$ cat src/rtl/bank_register_controller_pkg.sv
// Shared constants and state encoding for the bank register controller.
package bank_register_controller_pkg;

    localparam int SRW   = 4;
    localparam int OFFW  = 3;
    localparam int ADDR  = SRW + OFFW;
    localparam int DEPTH = 4;
    localparam int SPW   = $clog2(DEPTH + 1);
    localparam int IDXW  = $clog2(DEPTH);

    localparam logic [OFFW-1:0] CNT_LAST = '1;
    localparam logic [SRW-1:0]  GLOBAL_BANK = '0;

    typedef enum logic {
        IDLE  = 1'b0,
        CLEAR = 1'b1
    } state_t;

endpackage

$ cat src/rtl/bank_register_controller_bank_stack.sv
// DEPTH x SRW LIFO holding saved bank numbers. The caller guarantees push
// only when not full and pop only when not empty, never both together.
module bank_stack
    import bank_register_controller_pkg::*;
(
    input  logic           clk,
    input  logic           rst_n,
    input  logic           push,
    input  logic [SRW-1:0] push_data,
    input  logic           pop,
    output logic [SRW-1:0] top_data,
    output logic           full,
    output logic           empty
);

    logic [SRW-1:0] mem [DEPTH];
    logic [SPW-1:0] sp;
    logic [IDXW-1:0] top_idx;

    // Index of the most recently saved entry; only meaningful when not empty.
    always_comb begin
        top_idx = IDXW'(sp - SPW'(1));
    end

    assign top_data = mem[top_idx];
    assign full     = (sp == SPW'(DEPTH));
    assign empty    = (sp == '0);

    // Stack storage and pointer update.
    always_ff @(posedge clk or negedge rst_n) begin
        if (!rst_n) begin
            sp <= '0;
            for (int i = 0; i < DEPTH; i++) begin
                mem[i] <= '0;
            end
        end else if (push) begin
            mem[sp[IDXW-1:0]] <= push_data;
            sp                <= sp + SPW'(1);
        end else if (pop) begin
            sp <= sp - SPW'(1);
        end
    end

endmodule

$ cat src/rtl/bank_register_controller.sv
// Owns the bank/segment register (SR): direct loads, call-style push with
// optional clear of the new bank's registers, and return-style pop.
//
// Request semantics: push, pop and sr_wr_en are single-cycle strobes sampled
// on the rising clock edge while busy is low. There is no ready handshake;
// while busy is high every request is dropped, so the requester must hold
// off. Within one cycle pop beats push beats sr_wr_en; losers are dropped.
module bank_register_controller
    import bank_register_controller_pkg::*;
(
    input  logic            clk,
    input  logic            rst_n,
    input  logic            sr_wr_en,
    input  logic [SRW-1:0]  sr_wr_data,
    input  logic            push,
    input  logic [SRW-1:0]  push_data,
    input  logic            push_clear,
    input  logic            pop,
    input  logic            err_clr,
    output logic [SRW-1:0]  sr_value,
    output logic            busy,
    output logic            clr_we,
    output logic [ADDR-1:0] clr_addr,
    output logic            stack_full,
    output logic            stack_empty,
    output logic            ovf_err,
    output logic            unf_err
);

    state_t          state;
    logic [OFFW-1:0] cnt;
    logic [SRW-1:0]  sr;
    logic [SRW-1:0]  top_data;
    logic            idle;
    logic            do_pop;
    logic            do_push;
    logic            do_wr;
    logic            pop_unf;
    logic            push_ovf;
    logic            start_clear;

    // Request arbitration: only act while idle, pop > push > direct write.
    always_comb begin
        idle        = (state == IDLE);
        do_pop      = idle && pop && !stack_empty;
        pop_unf     = idle && pop && stack_empty;
        do_push     = idle && !pop && push && !stack_full;
        push_ovf    = idle && !pop && push && stack_full;
        do_wr       = idle && !pop && !push && sr_wr_en;
        start_clear = do_push && push_clear && (push_data != GLOBAL_BANK);
    end

    bank_stack u_stack (
        .clk       (clk),
        .rst_n     (rst_n),
        .push      (do_push),
        .push_data (sr),
        .pop       (do_pop),
        .top_data  (top_data),
        .full      (stack_full),
        .empty     (stack_empty)
    );

    // SR register: restore on pop, switch bank on push, or direct load.
    always_ff @(posedge clk or negedge rst_n) begin
        if (!rst_n) begin
            sr <= '0;
        end else if (do_pop) begin
            sr <= top_data;
        end else if (do_push) begin
            sr <= push_data;
        end else if (do_wr) begin
            sr <= sr_wr_data;
        end
    end

    // Sticky error flags; a new error in the same cycle as err_clr wins.
    always_ff @(posedge clk or negedge rst_n) begin
        if (!rst_n) begin
            ovf_err <= 1'b0;
            unf_err <= 1'b0;
        end else begin
            if (push_ovf) begin
                ovf_err <= 1'b1;
            end else if (err_clr) begin
                ovf_err <= 1'b0;
            end
            if (pop_unf) begin
                unf_err <= 1'b1;
            end else if (err_clr) begin
                unf_err <= 1'b0;
            end
        end
    end

    // Clear sequencer: one write per register of the entered bank.
    always_ff @(posedge clk or negedge rst_n) begin
        if (!rst_n) begin
            state <= IDLE;
            cnt   <= '0;
        end else begin
            case (state)
                IDLE: begin
                    if (start_clear) begin
                        state <= CLEAR;
                        cnt   <= '0;
                    end
                end
                CLEAR: begin
                    cnt <= cnt + OFFW'(1);
                    if (cnt == CNT_LAST) begin
                        state <= IDLE;
                    end
                end
                default: state <= IDLE;
            endcase
        end
    end

    assign sr_value = sr;
    assign busy     = (state == CLEAR);
    assign clr_we   = (state == CLEAR);
    assign clr_addr = {sr, cnt};

endmodule

$ cat config.mk
export PLATFORM = asap7
export DESIGN_NAME = bank_register_controller
export DESIGN_NICKNAME = d
export VERILOG_FILES = /design/src/rtl/bank_register_controller_pkg.sv /design/src/rtl/bank_register_controller_bank_stack.sv /design/src/rtl/bank_register_controller.sv
export SDC_FILE = /design/constraint.sdc
export NUM_CORES = 1
export LEC_CHECK = 0
export BUFFER_PORTS_ARGS = -buffer_cell BUFx4_ASAP7_75t_R
export CAP_MARGIN = 15
export CORE_MARGIN = 1.5
export CORE_UTILIZATION = 56
export CORNER = TC
export DETAILED_ROUTE_END_ITERATION = 7
export PLACE_DENSITY = 0.87
export SLEW_MARGIN = 5
export SYNTH_ARGS = -nofsm -noshare
export SYNTH_HDL_FRONTEND = slang
export SYNTH_SLANG_ARGS = --single-unit
$ cat constraint.sdc
# times in ps, capacitances in fF
create_clock -name clk -period 280 [get_ports clk]
set_clock_uncertainty 20 [all_clocks]
set_input_delay 14 -clock clk [delete_from_list [all_inputs] [get_ports clk]]
set_output_delay 14 -clock clk [all_outputs]
set_load 2 [all_outputs]
==> summary.md, run 1 <==
| Metric | Value |
|---|---|
| Outcome | completed |
| Fill cell count | 189 |
| Sum Neg Setup Slack | 0 ps |
| Core box area | 40.58 um2 |
| P_leak | 22.01 nW |
| Power share of the sequential group | 0.375 |
| Final min period | 272.2 ps |
| Max Freq | 3674 MHz |
| Worst Path Buf+Inv | 3 |
| Pint | 447.8 uW |
| TritonCTS clock tree | built |
| Worst Hold Class | in -> reg |
| CP arrival | 238 ps |
| DRC viols | 0 |
| Area grow syn2layout | 30.46% |
| Switch share | 0.3819 |
| Iter 0 DRT Violations | 11 |
| Die ar. | 91.95 um2 |
| Worst Setup Start Kind | register |
| Max-slew violations | 0 |
| Via Count | 1883 |
| First-pass DRT Iterations | 4 |
| NetSw | 276.7 uW |
| Die width | 9.589 um |
| Routed len/inst | 1.815 um |
| Largest family of logic cells by synthesized area | compound AO/OA/AOI/OAI gates |
| Total CTS buffers | 5 |
| RSZ-0062 raised after global routing | false |
| Top cells by area, synth | DFFASRHQNx1 45%, NAND2x1 7.2%, OA21x2 5.5%, OA211x2 4.3%, AO211x2 3.8% |
| Synth top cells by count | 29 x DFFASRHQNx1, 20 x INVx1, 20 x NAND2x1 |
| # Post-CTS Setup Buffers | 0 |
| WS Path Type | reg -> out |
| Std-Cell Rows | 23 |
| GRT overflow | 0 |
| Most common cell in the netlist | DFFASRHQNx1 |
| Crit share post-route | 0.9722 |
| N_diodes | 0 |
| Utilization after layout | 0.7819 |
| Area after DPL | 29.87 um2 |
| P per Cell Area | 22840 nW/um2 |
| Clk root buf | BUFx2 |
| Height of the chip | 9.589 um |
| Share of Yosys cell area claimed by the top area cell type | 0.4520 |
| Clock latency at the later pin of the worst-skew pair | 50 ps |
| First-pass GRT wire length | 842 um |
| Power, Total | 724.5 uW |
| Post-CTS Resized | 0 |
| Register area share after synthesis | 0.4520 |
| Finished Cell Area | 31.73 um2 |
| Worst EP required | 246 ps |
| Synth Flop Type | DFFASRHQNx1 |
| Simple-gate share of the synthesized area | 0.1793 |
| Number of synthesized register bits | 29 |
| CP cell instances | INVx3 -> OR3x2 -> INVx4 -> BUFx4 |
| Comb power frac | 0.525 |
| Yosys top cell by area | DFFASRHQNx1 |
| Synth Warn # | 1 |
| CP max-delay cell | DFFASRHQNx1 |
| CP endpoint kind | primary output |
| I/O pins | 32 |
| Final net count | 261 |
| I/O Buffers | 31 |
| Hold Vio Cnt, Final | 0 |
| Share of cells above drive strength 1 | 0.4350 |
| Clock Tree Buf Depth | 2 |
| Endpoints failing setup | 0 |
| Compound-Gate Fraction of Synth Area | 0.2680 |
| Initial core utilization | 0.5993 |
| Clock transition at the registers of the reported paths | 27 ps |
| Final ANT Viol Nets | 0 |
| Max Cap Viol | 0 |
| Critical-path maximum fanout | 8 |
| Synth cell types | 29 |
| Vias in the first global route | 1764 |
| GRT Total Usage | 0.07358 |
| Adder-Cell Fraction of Synth Area | 0 |
| Cell family with most CP delay | flip-flops |
| Clock sinks | 29 |
| Hpwl dp | 406 um |
| Syn Area/Cell | 0.1465 um2 |
| Largest net degree at the start of global routing | 30 |
| Total wire length | 530 um |
| Via density | 6.449 |
| Synthesized cell area | 24.32 um2 |
| Post-synth ARST share | 1.000 |
| Tightest Pin Transition | 129.2 ps |
| Headroom to the max-slew limit | 0.5963 |
| VDD IR max | 7.393 mV |
| Slowest stage delay, CP | 77 ps |
| Final RePlAce weighted congestion | 0.5166 |
| Xor and xnor area share after synthesis | 0.01319 |
| Clock network power share | 0.100 |
| CTS H-Tree Depth | 2 |
| Hold WS | 3.075 ps |
| Post-Synthesis Cells | 166 |
worst register-to-register path, stage delays in order (launching register included):
cell         delay (ps)
DFFASRHQNx1          92
AND3x2               68
AOI211x1             52
AO211x2              33
sequential cells by signal, summed over array words and instances (netlist names):
name / cells
sr_value: 4
busy: 1
unf_err: 1
cnt: 3
u_stack.sp: 3
ovf_err: 1
u_stack.mem: 16
per-layer routing:
metal	share of wire	vias to the layer above	wire length, um	global-route usage
M5	0.043	0	23	0.02441
M1	-	702	-	-
M4	0.10	29	54	0.02673
M3	0.52	143	276	0.1538
M6	0	0	0	0
M7	0	-	0	0
M2	0.33	1009	175	0.1535
power by group through the flow:
stage / clock, mW / combinational, mW / sequential, mW
global placement: 0 / 0.366 / 0.272
global route: 0.0763 / 0.396 / 0.275
finish: 0.0725 / 0.381 / 0.271
CTS: 0.0730 / 0.380 / 0.271
detailed placement: 0 / 0.373 / 0.274
floorplan: 0 / 0.286 / 0.261
worst paths after layout:
kind / start / endpoint / slack (ps) / cells past startpoint
worst min-delay path: sr_wr_data[2] / sr_value[2]$_DFFE_PN0P_ / 3 / 4
min in group asynchronous: rst_n / ovf_err$_DFFE_PN0P_ / 9 / 4
worst max register to register: busy$_DFF_PN0_ / sr_value[0]$_DFFE_PN0P_ / 11 / 3
max in group asynchronous: rst_n / busy$_DFF_PN0_ / 192 / 4
worst max-delay path: u_stack.sp[1]$_DFFE_PN0P_ / stack_full / 8 / 4
worst min register to register: u_stack.mem[14]$_DFFE_PN0P_ / u_stack.mem[14]$_DFFE_PN0P_ / 38 / 1
layout make-up:
type | instances | area, um2 | area share
Tap cell | 46 | 1.341 | 0.04228
Sequential cell | 29 | 10.99 | 0.3465
Inverter | 25 | 1.210 | 0.03814
Clock buffer | 7 | 0.6124 | 0.01930
Tie cell | 29 | 1.268 | 0.03998
Multi-Input combinational cell | 100 | 11.20 | 0.3529
Timing Repair Buffer | 56 | 5.103 | 0.1608
cells in the final DEF (no fill, tap or decap):
cell type / instances
BUFx4: 31
DFFASRHQNx1: 29
TIEHIx1: 29
BUFx2: 23
INVx1: 20
NAND2x1: 20
OA21x2: 13
OA211x2: 9
AOI21x1: 8
BUFx3: 8
AND3x1: 7
AO21x1: 5
AO32x1: 5
AND2x2: 5
OR3x1: 4
AO211x2: 4
INVx2: 3
AND4x1: 3
AND5x1: 3
OA31x2: 3
OR4x1: 2
AOI211x1: 2
XNOR2x2: 2
INVx3: 1
OR3x2: 1
INVx4: 1
AND3x2: 1
NOR2x2: 1
OAI21x1: 1
AO22x1: 1
BUFx8: 1
cell families (layout without fill, tap and decap cells):
family,after synthesis,count (layout)
buf+inv,36,88
compound gates,51,51
other cells,1,29
flops,29,29
xor+xnor,2,2
simple gates,47,47
repair_timing:
action / CTS / global route
hold endpoints to repair: 38 / 1
hold buffers: 16 / 1
endpoints found under the setup margin: 0 / 0
through the flow:
| stage | worst slack [ps] | instances |
|---|---|---|
| 2_1_floorplan | 29.70 | 194 |
| 3_3_place_gp | 22.29 | 268 |
| 3_5_place_dp | 13.02 | 268 |
| 4_1_cts | 9.637 | 291 |
| 5_1_grt | 0.6413 | 292 |
| 6_report | 7.797 | 292 |
(Power assumes the default switching activity.)
==> run 2: changes to the inputs <==
--- a/config.mk
+++ b/config.mk
@@ -8,11 +8,12 @@
 export BUFFER_PORTS_ARGS = -buffer_cell BUFx4_ASAP7_75t_R
 export CAP_MARGIN = 15
 export CORE_MARGIN = 1.5
-export CORE_UTILIZATION = 56
+export CORE_UTILIZATION = 57
 export CORNER = TC
 export DETAILED_ROUTE_END_ITERATION = 7
 export PLACE_DENSITY = 0.87
-export SLEW_MARGIN = 5
 export SYNTH_ARGS = -nofsm -noshare
 export SYNTH_HDL_FRONTEND = slang
+export SYNTH_HIERARCHICAL = 1
+export SYNTH_MINIMUM_KEEP_SIZE = 0
 export SYNTH_SLANG_ARGS = --single-unit
==> run 2 against run 1 <==
Net effect: the run now ends with negative setup slack unresolved; non-clock buffer count up 3; via count down 3.2%; synthesized cell count up 6.6%; combinational power increased by 28%.
==> summary.md, run 2 <==
| Metric | Value |
|---|---|
| Outcome | complete, but fails checks |
| Failing checks | negative setup slack |
| P per Cell Area | 25090 nW/um2 (+9.8%) |
| Crit Reg-Reg Startpoint | u_stack/sp[1]$_DFFE_PN0P_ |
| Post-synth ARST share | 1.000 (unchanged) |
| Max Cap Viol | 0 (unchanged) |
| Max FFs per register | 16 (unchanged) |
| Vias in the first global route | 1795 (+1.8%) |
| Via density | 5.954 (-7.7%) |
| Register area share after synthesis | 0.4262 (-0.02581) |
| Crit path launch | u_stack/sp[1]$_DFFE_PN0P_ |
| Via Count | 1822 (-3.2%) |
| Hold Vio Cnt, Final | 0 (unchanged) |
| P_leak | 24.04 nW (+9.2%) |
| Fill cell count | 227 (+20%) |
| Placed cells | 283 (+5.6%) |
| Simple-gate share of the synthesized area | 0.2041 (+0.02481) |
| Top cells by area, synth | DFFASRHQNx1 43%, AO21x1 7.1%, AO21x2 4.7%, NOR2x1 4.7%, BUFx12f 4.1% |
| Final ANT Viol Nets | 0 (unchanged) |
| First-pass GRT wire length | 800 um (-5.0%) |
| Final min period | 293.3 ps (+21.05 ps) |
| Critical-path maximum fanout | 6 (-2) |
| Die ar. | 94.60 um2 (+2.9%) |
| Share of Yosys cell area claimed by the top area cell type | 0.4262 (-0.02581) |
| Routed len/inst | 1.578 um (-13%) |
| Worst EP required | 295 ps (+49 ps) |
| Max-slew violations | 0 (unchanged) |
| Most frequent cells in the layout | 31 x BUFx4, 29 x DFFASRHQNx1, 29 x TIEHIx1, 21 x AO21x1 |
| Hold_sp | push_clear |
| Largest family of logic cells by synthesized area | compound AO/OA/AOI/OAI gates |
| Tightest Pin Transition | 128.5 ps (-0.6681 ps) |
| WS Path Type | reg -> reg |
| First-pass DRT Iterations | 3 (-1) |
| Total wire length | 483 um (-8.9%) |
| M3 Use GR | 0.1384 (-0.01540) |
| Total CTS buffers | 5 (unchanged) |
| I/O pins | 32 (unchanged) |
| Std-Cell Rows | 24 (+4.3%) |
| Layout Cells excl Fill | 306 (+4.8%) |
| Final net count | 274 (+5.0%) |
| Post-place setup slack | -12.16 ps (-25.18 ps) |
| Clock latency at the later pin of the worst-skew pair | 48 ps (about the same) |
| Initial core utilization | 0.5944 (-0.004922) |
| Synthesized cell area | 25.79 um2 (+6.1%) |
| Hpwl dp | 358.2 um (-12%) |
| TritonCTS clock tree | built |
| Number of synthesized register bits | 29 (unchanged) |
| N_diodes | 0 (unchanged) |
| Clk root buf | BUFx2 |
| Iter 0 DRT Violations | 15 (+4) |
| Headroom to the max-slew limit | 0.5984 (+0.002087) |
| Xor and xnor area share after synthesis | 0.02544 (+0.01225) |
| Reg2Reg Setup Slack | -13 ps (-24 ps) |
| Share of cells above drive strength 1 | 0.4729 (+0.03791) |
| Final worst slack | -13.25 ps (-21.05 ps) |
| Most flops, register | u_stack/mem |
| DRC viols | 0 (unchanged) |
| Largest net degree at the start of global routing | 30 (unchanged) |
| Area grow syn2layout | 27.02% |
| I/O Buffers | 31 (unchanged) |
| Synth cell types | 33 (+14%) |
| Clock Tree Buf Depth | 2 (unchanged) |
| Synth top cells by count | 29 x DFFASRHQNx1, 21 x AO21x1, 20 x INVx1 |
| Finished Cell Area | 32.76 um2 (+3.3%) |
| Hold WS | 5.765 ps (+2.690 ps) |
| Worst Setup Start Kind | register |
| Clock sinks | 29 (unchanged) |
| Post-Synthesis Cells | 177 (+6.6%) |
| VDD IR max | 5.234 mV (-29%) |
| Final RePlAce weighted congestion | 0.5107 (-1.1%) |
| Crit share post-route | 1.047 (+0.07518) |
| Commonest non-fill, non-tap cell in the layout | BUFx4 |
| Worst Hold Class | in -> reg |
| GRT Total Usage | 0.06505 (-0.008531) |
| Syn Area/Cell | 0.1457 um2 (-0.53%) |
| CP endpoint kind | register |
| M2 Use GR | 0.1260 (-0.02750) |
| RSZ-0062 raised after global routing | true |
| Synth Warn # | 33 (+32) |
| Die width | 9.726 um (+1.4%) |
| Height of the chip | 9.726 um (+1.4%) |
| Max Freq | 3410 MHz (-7.2%) |
| Yosys top cell by area | DFFASRHQNx1 |
| Compound-Gate Fraction of Synth Area | 0.2165 (-0.05148) |
| Clock transition at the registers of the reported paths | 25 ps (-2 ps) |
| Most common cell in the netlist | DFFASRHQNx1 |
| Endpoints failing setup | 21 (+21) |
| Adder-Cell Fraction of Synth Area | 0 (unchanged) |
| GRT overflow | 0 (unchanged) |
| Core box area | 43.39 um2 (+6.9%) |
| Gr busiest metal | M3 |
| Synth Flop Type | DFFASRHQNx1 |
| CTS H-Tree Depth | 2 (unchanged) |
| Area after DPL | 30.92 um2 (+3.5%) |
| CP arrival | 308 ps (+70 ps) |
| GR M4 Demand/Resource | 0.02179 (-0.004939) |
run 2: area by class of cell:
type	count	area [um2]	share of cell area
multi-input cells	109	11.62	0.3547
flip-flops and latches	29	10.99	0.3356
repair buffers	59	5.409	0.1651
inverters	25	1.443	0.04406
well taps	48	1.400	0.04272
tie cells	29	1.268	0.03872
clock buffers	6	0.5686	0.01736
repair inverters	1	0.05832	0.001780
run 2: what timing repair did:
action / 4_1_cts / 5_1_grt
hold buffers: 14 / 0
endpoints found under the setup margin: 22 / 26
cloned: 1 / 0
setup buffers: 1 / 1
gates resized for setup: 1 / 0
pin swaps: 6 / 1
hold endpoints to repair: 36 / 0
run 2: cell families (layout without fill, tap and decap cells):
family / after synthesis / count (layout)
compound gates: 55 / 55
xor+xnor: 4 / 4
simple gates: 50 / 50
buf+inv: 37 / 91
flops: 29 / 29
other cells: 2 / 29
run 2: layer usage:
layer	vias to the layer above	routed length [um]
M1	701	-
M5	0	24
M4	30	46
M6	0	0
M2	959	157
M7	-	0
M3	132	254
run 2: report_power, final:
| part | internal (mW) | switching (mW) |
|---|---|---|
| registers | 0.210 | 0.0542 |
| clock network | 0.0331 | 0.0389 |
| logic | 0.269 | 0.217 |
run 2: final timing paths:
| kind | to | cells past startpoint |
|---|---|---|
| min in group asynchronous | u_stack/mem[1]$_DFFE_PN0P_ | 4 |
| worst min register to register | ovf_err$_DFFE_PN0P_ | 2 |
| worst min-delay path | busy$_DFF_PN0_ | 4 |
| max in group asynchronous | cnt[0]$_DFFE_PN0P_ | 4 |
| worst max register to register | u_stack/sp[1]$_DFFE_PN0P_ | 8 |
| worst max-delay path | u_stack/sp[1]$_DFFE_PN0P_ | 8 |
run 2: worst max-delay path, cell delays in order (launching register included):
cell and delay (ps):
DFFASRHQNx1 67, AND2x4 27, AND2x4 18, OR4x2 52, INVx5 19, INVx3 9
AND3x1 16, AO21x1 22, XNOR2x2 28
run 2: metrics by stage:
step                      TNS, ps    util  power [mW]
after floorplan            -906.5       -      0.6578
after global placement     -35.98  0.7127      0.7392
after detailed placement   -68.81  0.7127      0.7454
after CTS                  -98.17  0.7530      0.8219
after global routing       -251.0  0.7550      0.8502
final                      -127.1  0.7550      0.8218
==> run 3: changes to the inputs <==
--- a/config.mk
+++ b/config.mk
@@ -12,6 +12,7 @@
 export CORNER = TC
 export DETAILED_ROUTE_END_ITERATION = 7
 export PLACE_DENSITY = 0.87
+export SKIP_LAST_GASP = 1
 export SYNTH_ARGS = -nofsm -noshare
 export SYNTH_HDL_FRONTEND = slang
 export SYNTH_HIERARCHICAL = 1
==> run 3 against run 2 <==
Net effect: the run still ends with negative setup slack unresolved; register-to-register slack about the same; global-route usage unchanged; core utilization unchanged; cell area unchanged; combinational power about the same; fmax about the same; largest power group unchanged; highest routed layer unchanged.
==> summary.md, run 3 (synthesis gave the netlist of run 2 again) <==
| Metric | Value |
|---|---|
| Clock latency at the later pin of the worst-skew pair | 49 ps (about the same) |
| TritonCTS clock tree | built |
| Headroom to the max-slew limit | 0.5987 (about the same) |
| DRC viols | 0 (unchanged) |
| Slowest stage delay, CP | 67 ps (about the same) |
| I/O Buffers | 31 (unchanged) |
| Most frequent cells in the layout | 31 x BUFx4, 29 x DFFASRHQNx1, 29 x TIEHIx1, 21 x AO21x1 |
| Final net count | 274 (unchanged) |
| CP cell instances | AND2x4 -> AND2x4 -> OR4x2 -> INVx5 -> INVx3 -> AND3x1 -> AO21x1 -> XNOR2x2 |
| Power share of the sequential group | 0.321 (about the same) |
| CP max-delay cell | DFFASRHQNx1 |
| N_diodes | 0 (unchanged) |
| Sum Neg Setup Slack | -124.1 ps (+2.994 ps) |
| Via density | 5.948 (-0.11%) |
| Final ANT Viol Nets | 0 (unchanged) |
| P per Cell Area | 25080 nW/um2 (about the same) |
| Worst Setup Start Kind | register |
| DR WL M3 | 255 um (+0.39%) |
| Hold_sp | push_clear |
| Initial core utilization | 0.5944 (unchanged) |
| Hpwl dp | 358.2 um (unchanged) |
| Terminus of the critical flop-to-flop path | u_stack/sp[1]$_DFFE_PN0P_ |
| Routed len/inst | 1.582 um (+0.21%) |
| VDD IR max | 5.220 mV (-0.25%) |
| Failing checks | negative setup slack |
| Clk root buf | BUFx2 |
| Vias in the first global route | 1797 (+0.11%) |
| CP endpoint kind | register |
| Crit Reg-Reg Startpoint | u_stack/sp[1]$_DFFE_PN0P_ |
| NetSw | 309.9 uW (about the same) |
| M2 wire length | 160 um (+1.9%) |
| GRT overflow | 0 (unchanged) |
| Footprint of the multi-input gates | 11.62 um2 (unchanged) |
| Final RePlAce weighted congestion | 0.5107 (unchanged) |
| First-pass GRT wire length | 800 um (unchanged) |
| Commonest non-fill, non-tap cell in the layout | BUFx4 |
| Clock network power share | 0.087 (about the same) |
| Comb power frac | 0.591 (about the same) |
| Clock sinks | 29 (unchanged) |
| Max-slew violations | 0 (unchanged) |
| Most common cell on crit path | AND2x4 |
| Fill cell count | 227 (unchanged) |
| P_leak | 24.04 nW (unchanged) |
| Crit share post-route | 1.048 (about the same) |
| Critical-path maximum fanout | 6 (unchanged) |
| Area after DPL | 30.92 um2 (unchanged) |
| Final min period | 293.4 ps (+0.1468 ps) |
| Register Area | 10.99 um2 (unchanged) |
| Max Freq | 3408 MHz (about the same) |
| Post-place setup slack | -12.16 ps (unchanged) |
| Worst Hold Depth | 4 (unchanged) |
| Most flops, register | u_stack/mem |
| I/O pins | 32 (unchanged) |
| Total wire length | 484 um (+0.21%) |
| First-pass DRT Iterations | 3 (unchanged) |
| Via Count | 1820 (-0.11%) |
| Tightest Pin Transition | 128.4 ps (-0.1087 ps) |
| RSZ-0062 raised after global routing | true |
| Area grow syn2layout | 27.02% (unchanged) |
| Switch share | 0.3772 (about the same) |
| Total CTS buffers | 5 (unchanged) |
| Share of cells above drive strength 1 | 0.4729 (unchanged) |
| Clock transition at the registers of the reported paths | 25 ps (about the same) |
| Die width | 9.726 um (unchanged) |
| Reg2Reg Setup Slack | -13 ps (about the same) |
| CTS H-Tree Depth | 2 (unchanged) |
| Max FFs per register | 16 (unchanged) |
| GRT Total Usage | 0.06505 (unchanged) |
| Worst Hold Class | in -> reg |
| Largest net degree at the start of global routing | 30 (unchanged) |
| Iter 0 DRT Violations | 15 (unchanged) |
| WS Path Type | reg -> reg |
| Outcome | complete, but fails checks |
| Hold Vio Cnt, Final | 0 (unchanged) |
| Worst EP required | 294 ps (about the same) |
| Clock Tree Buf Depth | 2 (unchanged) |
| M4 WL | 44 um (-4.3%) |
| Core box area | 43.39 um2 (unchanged) |
| Endpoints failing setup | 21 (unchanged) |
| Power, Total | 821.6 uW (about the same) |
| Max Cap Viol | 0 (unchanged) |
| Worst Hold End | busy$_DFF_PN0_ |
| Die ar. | 94.60 um2 (unchanged) |
| Std-Cell Rows | 24 (unchanged) |
| Finished Cell Area | 32.76 um2 (unchanged) |
| Pint | 511.7 uW (about the same) |
| Final worst slack | -13.40 ps (-0.1468 ps) |
| Height of the chip | 9.726 um (unchanged) |
| FF-to-FF path depth | 8 (unchanged) |
| CP arrival | 308 ps (about the same) |
==> run 3: cell counts in the layout (fill, tap and decap cells not counted) <==
Identical to the previous run, type by type.
==> run 3: per-stage QoR <==
step                utilization  std cells  hold WS (ps)
CTS                      0.7530        305         4.475
global placement         0.7127        283         9.835
finish                   0.7550        306         5.793
global route             0.7550        306         3.092
floorplan                     -        204        -27.16
detailed placement       0.7127        283         9.888
==> run 3: worst max path at each step <==
stage,from,to,cells after the start
after global placement,u_stack/sp[1]$_DFFE_PN0P_,u_stack/sp[1]$_DFFE_PN0P_,8
after global routing,u_stack/sp[1]$_DFFE_PN0P_,u_stack/sp[1]$_DFFE_PN0P_,8
after detailed placement,u_stack/sp[1]$_DFFE_PN0P_,u_stack/sp[1]$_DFFE_PN0P_,8
after floorplan,u_stack/sp[1]$_DFFE_PN0P_,u_stack/sp[1]$_DFFE_PN0P_,9
after CTS,u_stack/sp[1]$_DFFE_PN0P_,u_stack/sp[1]$_DFFE_PN0P_,8
final,u_stack/sp[1]$_DFFE_PN0P_,u_stack/sp[1]$_DFFE_PN0P_,8
==> run 3: final cells by class <==
type | instances | area share
timing repair inverter | 1 | 0.001780
timing repair buffer | 59 | 0.1651
sequential | 29 | 0.3356
clock buffer | 6 | 0.01736
inverter | 25 | 0.04406
tie | 29 | 0.03872
multi-input combinational | 109 | 0.3547
tap | 48 | 0.04272
==> run 3: what timing repair did <==
action                                  in CTS  in global routing
setup buffers                                1                  1
pin swaps                                    6                  1
gates cloned                                 1                  0
hold buffers                                14                  0
resized for setup                            1                  0
endpoints found under the setup margin      22                 26
hold endpoints to repair                    36                  0
==> run 3: power by group through the flow <==
| stage | Combinational (mW) | Clock (mW) | Sequential (mW) |
|---|---|---|---|
| 2_1_floorplan | 0.400 | 0 | 0.258 |
| 6_report | 0.486 | 0.0717 | 0.264 |
| 4_1_cts | 0.486 | 0.0721 | 0.264 |
| 3_3_place_gp | 0.473 | 0 | 0.266 |
| 5_1_grt | 0.507 | 0.0753 | 0.267 |
| 3_5_place_dp | 0.478 | 0 | 0.268 |
==> run 3: per-layer routing <==
metal  global-route usage  part of all wire
M2                 0.1260              0.33
M3                 0.1384              0.53
M4                0.02179             0.091
M5                0.02863             0.050
M6                      0                 0
M7                      0                 0
==> run 3: worst max-delay path: cells and delay by family, from the launching register on <==
kind / cells / cell delay [ps]
flip-flops: 1 / 67
buffers and inverters: 2 / 28
AND/OR/NAND/NOR: 4 / 113
AO/OA/AOI/OAI: 1 / 22
XOR/XNOR: 1 / 28
